`src/rtl/filter_dac_tx.sv`:
```
// filter_dac_tx: takes one binary16 filter sample per valid/ready handshake,
// converts it to a 12-bit offset-binary DAC code with saturation, and shifts
// {CMD_BITS, code} out as a 16-bit SPI mode-0 frame, MSB first.
// Optional feature macro: FILTER_DAC_SAT_FLAG_EN adds the sticky sat_flag output.
//
// Handshake: a sample transfers on a rising clk edge where in_valid and
// in_ready are both 1; in_ready is high only while the FSM is in IDLE, and
// in_valid seen at any other time is ignored (no stall, no queueing).
module filter_dac_tx #(
    parameter int unsigned CLK_DIV  = 2,
    parameter logic [3:0]  CMD_BITS = 4'b0011
) (
    input  logic        clk,
    input  logic        rst,
    input  logic [15:0] in_data,
    input  logic        in_valid,
    output logic        in_ready,
    output logic        sclk,
    output logic        cs_n,
    output logic        mosi,
    output logic        frame_done
`ifdef FILTER_DAC_SAT_FLAG_EN
    ,
    output logic        sat_flag
`endif
);

    typedef enum logic [1:0] {IDLE, CONVERT, SHIFT, HOLD} state_t;

    localparam logic [7:0] DIV_LAST = 8'(CLK_DIV - 1);

    state_t      state_q;
    state_t      state_d;
    logic [15:0] sample;
    logic [15:0] shreg;
    logic [7:0]  div_cnt;
    logic [3:0]  bit_cnt;
    logic [11:0] conv_code;
    logic [10:0] mag;
    logic        last_div;
    logic [15:0] frame;

    assign in_ready = (state_q == IDLE);
    assign last_div = (div_cnt == DIV_LAST);
    assign frame    = {CMD_BITS, conv_code};

    // Half to offset-binary: |v|*2048 = (1024+man) * 2^(exp-14); below 1.0
    // that is a right shift of the significand, which truncates toward zero.
    always_comb begin
        mag       = '0;
        conv_code = 12'd2048;
        if (sample[14:10] == 5'd31) begin
            // NaN parks at mid-scale; infinities go to the rails
            if (sample[9:0] != 10'd0)
                conv_code = 12'd2048;
            else
                conv_code = sample[15] ? 12'd0 : 12'd4095;
        end else if (sample[14:10] >= 5'd15) begin
            conv_code = sample[15] ? 12'd0 : 12'd4095;
        end else if (sample[14:10] != 5'd0) begin
            mag       = {1'b1, sample[9:0]} >> (5'd14 - sample[14:10]);
            conv_code = sample[15] ? (12'd2048 - {1'b0, mag})
                                   : (12'd2048 + {1'b0, mag});
        end
    end

    // State register
    always_ff @(posedge clk) begin
        if (rst)
            state_q <= IDLE;
        else
            state_q <= state_d;
    end

    // Next-state logic: SHIFT ends after the high phase of the last bit
    always_comb begin
        state_d = state_q;
        case (state_q)
            IDLE:    if (in_valid) state_d = CONVERT;
            CONVERT: state_d = SHIFT;
            SHIFT:   if (last_div && sclk && (bit_cnt == 4'd15)) state_d = HOLD;
            HOLD:    if (last_div) state_d = IDLE;
            default: state_d = IDLE;
        endcase
    end

    // Datapath: capture, frame load, sclk phase divider and bit shifting.
    // All SPI pins are registered so sclk cannot glitch around cs_n edges.
    always_ff @(posedge clk) begin
        if (rst) begin
            sample     <= '0;
            shreg      <= '0;
            div_cnt    <= '0;
            bit_cnt    <= '0;
            sclk       <= 1'b0;
            cs_n       <= 1'b1;
            mosi       <= 1'b0;
            frame_done <= 1'b0;
        end else begin
            frame_done <= 1'b0;
            case (state_q)
                IDLE: begin
                    div_cnt <= '0;
                    if (in_valid) sample <= in_data;
                end
                CONVERT: begin
                    mosi    <= frame[15];
                    shreg   <= {frame[14:0], 1'b0};
                    cs_n    <= 1'b0;
                    sclk    <= 1'b0;
                    div_cnt <= '0;
                    bit_cnt <= '0;
                end
                SHIFT: begin
                    if (last_div) begin
                        div_cnt <= '0;
                        if (!sclk) begin
                            sclk <= 1'b1;
                        end else begin
                            sclk <= 1'b0;
                            if (bit_cnt == 4'd15) begin
                                cs_n       <= 1'b1;
                                frame_done <= 1'b1;
                            end else begin
                                bit_cnt <= bit_cnt + 4'd1;
                                mosi    <= shreg[15];
                                shreg   <= {shreg[14:0], 1'b0};
                            end
                        end
                    end else begin
                        div_cnt <= div_cnt + 8'd1;
                    end
                end
                HOLD: begin
                    div_cnt <= last_div ? 8'd0 : (div_cnt + 8'd1);
                end
                default: div_cnt <= '0;
            endcase
        end
    end

`ifdef FILTER_DAC_SAT_FLAG_EN
    logic conv_sat;

    // Saturated: Inf/NaN, or |v| >= 1.0 except exactly -1.0 (representable)
    always_comb begin
        conv_sat = 1'b0;
        if (sample[14:10] == 5'd31)
            conv_sat = 1'b1;
        else if (sample[14:10] >= 5'd15)
            conv_sat = !(sample[15] && (sample[14:10] == 5'd15) && (sample[9:0] == 10'd0));
    end

    // Sticky flag, cleared only by reset
    always_ff @(posedge clk) begin
        if (rst)
            sat_flag <= 1'b0;
        else if ((state_q == CONVERT) && conv_sat)
            sat_flag <= 1'b1;
    end
`endif

endmodule

```
`config.mk`:
```
export PLATFORM = ihp-sg13g2
export DESIGN_NAME = filter_dac_tx
export DESIGN_NICKNAME = d
export VERILOG_FILES = /design/src/rtl/filter_dac_tx.sv
export SDC_FILE = /design/constraint.sdc
export NUM_CORES = 1
export LEC_CHECK = 0
export BUFFER_PORTS_ARGS = -buffer_cell sg13g2_buf_4
export CORE_ASPECT_RATIO = 1.1
export CORE_MARGIN = 18
export CORE_UTILIZATION = 30
export CTS_BUF_LIST = sg13g2_buf_16
export DETAILED_ROUTE_END_ITERATION = 6
export GPL_TIMING_DRIVEN = 1
export SLEW_MARGIN = 40
export SYNTH_ARGS = -nofsm -noshare
export SYNTH_HDL_FRONTEND = slang
export SYNTH_SLANG_ARGS = --single-unit
```
`constraint.sdc`:
```
create_clock -name clk -period 2.05 [get_ports clk]
set_clock_uncertainty 0.2 [all_clocks]
set_input_delay 0.3075 -clock clk [delete_from_list [all_inputs] [get_ports clk]]
set_output_delay 0.3075 -clock clk [all_outputs]
set_load 0.005 [all_outputs]
```
==> impl_metrics.json, run 1 <==
{
  "totalWireLength_um": 13700,
  "avgSynthCellArea_um2": 14.2,
  "endpoint_kind": "flip-flop",
  "yosys-top-cells-area": "dfrbpq_1 (35%), nand2_1 (6.1%), a21oi_1 (5.8%)",
  "hold_end": "shreg[15]$_SDFFE_PP0P_",
  "h-tree-depth": 3,
  "die_height_um": 195,
  "cts.clk_slew.worst_paths_ps": 20,
  "first_pass_iters": 4,
  "fp.dieW_um": 180,
  "syn_inst": 485,
  "die_area_um2": 35100,
  "status": "finished, final reports clean",
  "critical_path.max_stage_delay_ps": 280,
  "cts_buffers": 9,
  "critPathLaunchType": "flip-flop",
  "drv_cap": 0,
  "finalMaxSlewViolations": 0,
  "reg2reg_slack_ps": 130,
  "yosys-top-cells-count": "nand2_1 (58), dfrbpq_1 (49), a21oi_1 (44), nor2_1 (37), o21ai_1 (30)",
  "max_freq_mhz": 521,
  "period_minus_slack_ps": 1920,
  "slowest_stage": "a221oi_1",
  "drv_fanout": 0,
  "insertion_delay_ps": 170,
  "core_area_um2": 22200,
  "grt_setup_unrepaired": "false",
  "hold_depth": 2,
  "cts.sinks": 49,
  "grt_overflow_total": 0,
  "final_nets": 606,
  "power_leakage_uw": 0.922,
  "cts_hold_buf": 0,
  "ir_drop_v": 0.00478,
  "num_vias": 3699,
  "gp_congestion": 0.485,
  "p_per_area_nw_per_um2": 343,
  "wl_metal4_um": 703,
  "criticalPathCategory": "reg2reg",
  "final_antenna_net_count": 0,
  "grtUsageTotal_pct": 5.31,
  "wl_per_cell_um": 23.2,
  "reg2reg_depth": 9,
  "cpMostUsedCell": "o21ai_1",
  "area_growth_syn_to_layout_pct": 16.3,
  "cts_root_buf": "buf_16",
  "fin_crit_sh_pct": 93.6,
  "yosys.area_share.xor_xnor_pct": 2.54,
  "maxSlewHeadroom_pct": 88.0,
  "drive_above_1_share_pct": 9.29,
  "drtIter0Drc": 218,
  "cp.arrival_ps": 1740,
  "grt_pass1_vias": 3704,
  "rr_startpoint": "sample[11]$_SDFFE_PP0P_",
  "n_antenna_cell": 0,
  "p_total_uw": 2740,
  "portBuffers": 23,
  "drc_errors": 0,
  "tns_ps": 0,
  "ys_warn_count": 1,
  "ios": 24,
  "netlist_area_um2": 6860,
  "yosys-mux-area-fraction_pct": 5.68,
  "path_max_fanout": 8,
  "tritoncts": "done",
  "grt_max_degree": 9,
  "synthSimpleGateAreaFrac_pct": 29.7,
  "grt_pass1_wl_um": 22200,
  "yosysTopAreaCell": "dfrbpq_1",
  "setup_violations": 0,
  "reg2reg_to": "shreg[5]$_SDFFE_PP0P_",
  "ys_ff_latch": 49,
  "antenna_found_initial": 0,
  "start_util_pct": 30.9,
  "crit_chain": "buf_4 -> buf_2 -> or2_1 -> o21ai_1 -> mux4_1 -> a221oi_1 -> nand2b_1 -> mux2_1 -> o21ai_1",
  "wl_metal2_um": 7340,
  "fp-row-count": 41,
  "yosys.cell_types.count": 40,
  "viasPerCell": 6.25,
  "seq_area_frac_synth_pct": 35.0,
  "taps": 0,
  "dp_hpwl_um": 11000,
  "worst_slew_pin_slew_ps": 302,
  "synth_compound_area_share_pct": 17.8,
  "min_path_type": "reg2reg",
  "synth_top_area_share_pct": 35.0,
  "synth_comb_area_leader": "simple AND/OR/NAND/NOR gates",
  "crit_required_ps": 1880,
  "synth_most_common_cell": "nand2_1",
  "wl_metal3_um": 5690,
  "ys.flop_type": "dfrbpq_1",
  "hold_start": "shreg[14]$_SDFFE_PP0P_",
  "cts_buffer_depth": 2,
  "finalHoldViolations": 0
}
-- flip-flops by register name (all words and copies together), names as in the netlist --
signal	cells
cs_n	1
bit_cnt	4
div_cnt	8
sample	16
sclk	1
state_q	2
shreg	15
mosi	1
frame_done	1
-- stage by stage --
step | hold WS (ps) | worst slack (ps) | std cells | util [%] | instance area, um^2
6_report | 95.4 | 131 | 592 | 35.9 | 7980
5_1_grt | 97.9 | 4.07 | 592 | 35.9 | 7980
4_1_cts | 96.1 | 56.2 | 582 | 35.5 | 7890
3_5_place_dp | 88.5 | 68.8 | 566 | 33.4 | 7440
3_3_place_gp | 88.2 | 140 | 566 | 33.4 | 7440
2_1_floorplan | 77.5 | 270 | 533 | - | 7210
-- per-layer routing --
layer,vias to the layer above,GRT usage [%],share of wire [%]
Metal4,0,0.240,5.1
Metal2,1691,13.9,53
Metal1,1910,-,-
Metal5,-,0,0
Metal3,98,7.82,41
-- worst max-delay path, delay by kind of cell, from the launching register on --
family,cells,cell delay (ps)
AND/OR/NAND/NOR,2,280
multiplexers,2,390
AO/OA/AOI/OAI,3,440
flip-flops,1,220
buffers and inverters,2,250
-- where the power goes --
| part | internal [uW] | total (uW) | switching (uW) |
|---|---|---|---|
| sequential | 1350 | 1380 | 32.1 |
| combinational | 174 | 398 | 224 |
| clock | 648 | 963 | 313 |
| total | 2170 | 2740 | 569 |
-- cell families after synthesis --
kind of cell | after synthesis
compound gates | 117
xor+xnor | 12
other cells | 1
flops | 49
simple gates | 226
mux | 17
buf+inv | 63
-- how the worst max path moves through the flow --
stage,startpoint,end,slack [ps],cells past startpoint
3_3_place_gp,sample[11]$_SDFFE_PP0P_,shreg[8]$_SDFFE_PP0P_,140,10
3_5_place_dp,sample[11]$_SDFFE_PP0P_,shreg[5]$_SDFFE_PP0P_,70,9
4_1_cts,sample[11]$_SDFFE_PP0P_,shreg[5]$_SDFFE_PP0P_,60,9
2_1_floorplan,sample[11]$_SDFFE_PP0P_,shreg[5]$_SDFFE_PP0P_,270,8
5_1_grt,sample[11]$_SDFFE_PP0P_,shreg[11]$_SDFFE_PP0P_,4,9
6_report,sample[11]$_SDFFE_PP0P_,shreg[5]$_SDFFE_PP0P_,130,9
-- timing repair --
action                                  4_1_cts  5_1_grt
setup buffers                                 0       10
resized for setup                             0        7
endpoints found under the setup margin        0       11
-- layout by cell type (no fill, tap or decap), types with 2 or more instances in the layout --
cell type	instances
nor2b_1	10
a21o_1	11
a221oi_1	17
tiehi	49
o21ai_1	30
xnor2_1	5
nand2b_1	17
buf_4	25
buf_16	9
dfrbpq_1	48
nor4_1	3
nand3b_1	5
and2_1	11
nor2b_2	2
or2_1	7
and4_1	5
xor2_1	7
nor2_1	37
nand2_1	58
nand3_1	27
buf_1	58
and3_1	7
a21oi_1	44
inv_2	2
inv_1	22
mux2_1	12
a22oi_1	14
mux4_1	4
buf_2	6
nor3_1	18
nand4_1	9
nor4_2	4
-- cell type report --
| class | count | area (um^2) |
|---|---|---|
| multi-input cells | 372 | 3840 |
| fillers | 1467 | 14300 |
| flip-flops and latches | 49 | 2400 |
| repair buffers | 89 | 838 |
| inverters | 17 | 96.2 |
| clock inverters | 7 | 38.1 |
| clock buffers | 9 | 408 |
| tie cells | 49 | 356 |
Note: power is estimated with default switching activity, not from simulation.
==> run 2: changes to the inputs <==
- CORE_ASPECT_RATIO: 1.1 -> not set
==> impl_metrics.json, run 2 (synthesized netlist as in run 1, its figures left out) <==
{
  "final_cell_mix": "nand2_1 (58), tiehi (49), buf_1 (49)",
  "top_register": "sample",
  "critPathLaunchType": "flip-flop",
  "final_nets": 599,
  "fin_crit_sh_pct": 92.3,
  "die_area_um2": 35100,
  "portBuffers": 23,
  "largestRegisters": "sample (16), shreg (15), div_cnt (8)",
  "insertion_delay_ps": 170,
  "whs_ps": 106,
  "status": "finished, final reports clean",
  "wl_metal4_um": 557,
  "wl_per_cell_um": 22.9,
  "viasPerCell": 6.22,
  "taps": 0,
  "gp_congestion": 0.478,
  "h-tree-depth": 3,
  "die_height_um": 187,
  "drv_cap": 0,
  "min_path_type": "reg2reg",
  "drtIter0Drc": 258,
  "final_common_cell": "nand2_1",
  "num_vias": 3636,
  "start_util_pct": 30.9,
  "grt_pass1_wl_um": 21700,
  "cts_buffers": 9,
  "n_antenna_cell": 0,
  "grtUsageTotal_pct": 5.15,
  "final_antenna_net_count": 0,
  "power_leakage_uw": 0.924,
  "worst_slew_pin_slew_ps": 316,
  "crit_required_ps": 1860,
  "p_total_uw": 2750,
  "cts.sinks": 49,
  "drc_errors": 0,
  "finalHoldViolations": 0,
  "tns_ps": 0,
  "endpoint_kind": "flip-flop",
  "wl_metal2_um": 7070,
  "setup_slack_ps": 157,
  "period_minus_slack_ps": 1890,
  "cp.arrival_ps": 1710,
  "fillCellCount": 1468,
  "area_growth_syn_to_layout_pct": 15.5,
  "finalMaxSlewViolations": 0,
  "drv_fanout": 0,
  "max_freq_mhz": 528,
  "antenna_found_initial": 0,
  "place_ws_ps": 29.6,
  "grt_pass1_vias": 3549,
  "fp-row-count": 39,
  "largest_reg_flops": 16,
  "criticalPathCategory": "reg2reg",
  "fp.dieW_um": 187,
  "first_pass_iters": 4,
  "totalWireLength_um": 13400,
  "path_max_fanout": 7,
  "core_area_um2": 22200,
  "tritoncts": "done",
  "cts.clk_slew.worst_paths_ps": 30,
  "setup_violations": 0,
  "grt_overflow_total": 0,
  "cts_buffer_depth": 2,
  "ir_drop_v": 0.00572,
  "ios": 24,
  "grt_max_degree": 9,
  "dp_hpwl_um": 10700,
  "cts_root_buf": "buf_16",
  "grt_setup_unrepaired": "false",
  "wl_metal3_um": 5760,
  "p_per_area_nw_per_um2": 346,
  "drive_above_1_share_pct": 9.23,
  "maxSlewHeadroom_pct": 87.4
}
==> run 2: cell count changes in the layout (fill, tap and decap cells not counted), sizes merged <==
cell / before / now
buf: 98 / 91
==> run 2: where the power goes <==
part	switching (uW)	internal (uW)	total [uW]
clock network	320	649	969
logic	220	175	395
registers	32.0	1350	1380
==> run 2: per-layer routing <==
metal / vias up / GRT usage, % / share of wire, %
Metal5: - / 0 / 0.082
Metal4: 4 / 0.0756 / 4.2
Metal3: 96 / 7.91 / 43
Metal2: 1638 / 13.2 / 53
Metal1: 1898 / - / -
==> run 2: stage by stage <==
| step | utilization, % | instances | cell area (um^2) |
|---|---|---|---|
| floorplan | - | 533 | 7210 |
| global placement | 33.6 | 567 | 7460 |
| detailed placement | 33.6 | 567 | 7460 |
| CTS | 35.6 | 583 | 7910 |
| global route | 35.7 | 585 | 7930 |
| finish | 35.7 | 585 | 7930 |
==> run 2: cell type report <==
cell class	instances	area [um^2]	share of cell area, %
Clock buffer	9	408	5.15
Clock inverter	7	38.1	0.481
Inverter	17	96.2	1.21
Tie cell	49	356	4.49
Sequential cell	49	2400	30.3
Timing Repair Buffer	82	800	10.1
Multi-Input combinational cell	372	3830	48.3
==> run 2: critical path, cell delays in order (launching register included) <==
cell	delay [ps]
dfrbpq_1	230
buf_2	130
inv_2	70
buf_2	130
mux2_1	200
mux2_1	130
a22oi_1	100
nor2b_2	190
buf_8	110
a21oi_1	60
nor4_1	180
==> run 2: repair_timing <==
item / 4_1_cts / 5_1_grt
gates cloned: 0 / 0
setup buffers: 0 / 2
resized for setup: 0 / 3
setup endpoints to repair: 1 / 12
hold buffers: 0 / 0
pin swaps: 1 / 2
==> run 2: path summary, 6_finish.rpt <==
path,from,end,slack (ps),cells past startpoint
hold / removal,shreg[15]$_SDFFE_PP0P_,shreg[15]$_SDFFE_PP0P_,110,2
setup reg to reg,sample[10]$_SDFFE_PP0P_,shreg[4]$_SDFFE_PP0P_,160,10
setup / recovery,sample[10]$_SDFFE_PP0P_,shreg[4]$_SDFFE_PP0P_,160,10
hold reg to reg,shreg[15]$_SDFFE_PP0P_,shreg[15]$_SDFFE_PP0P_,110,2
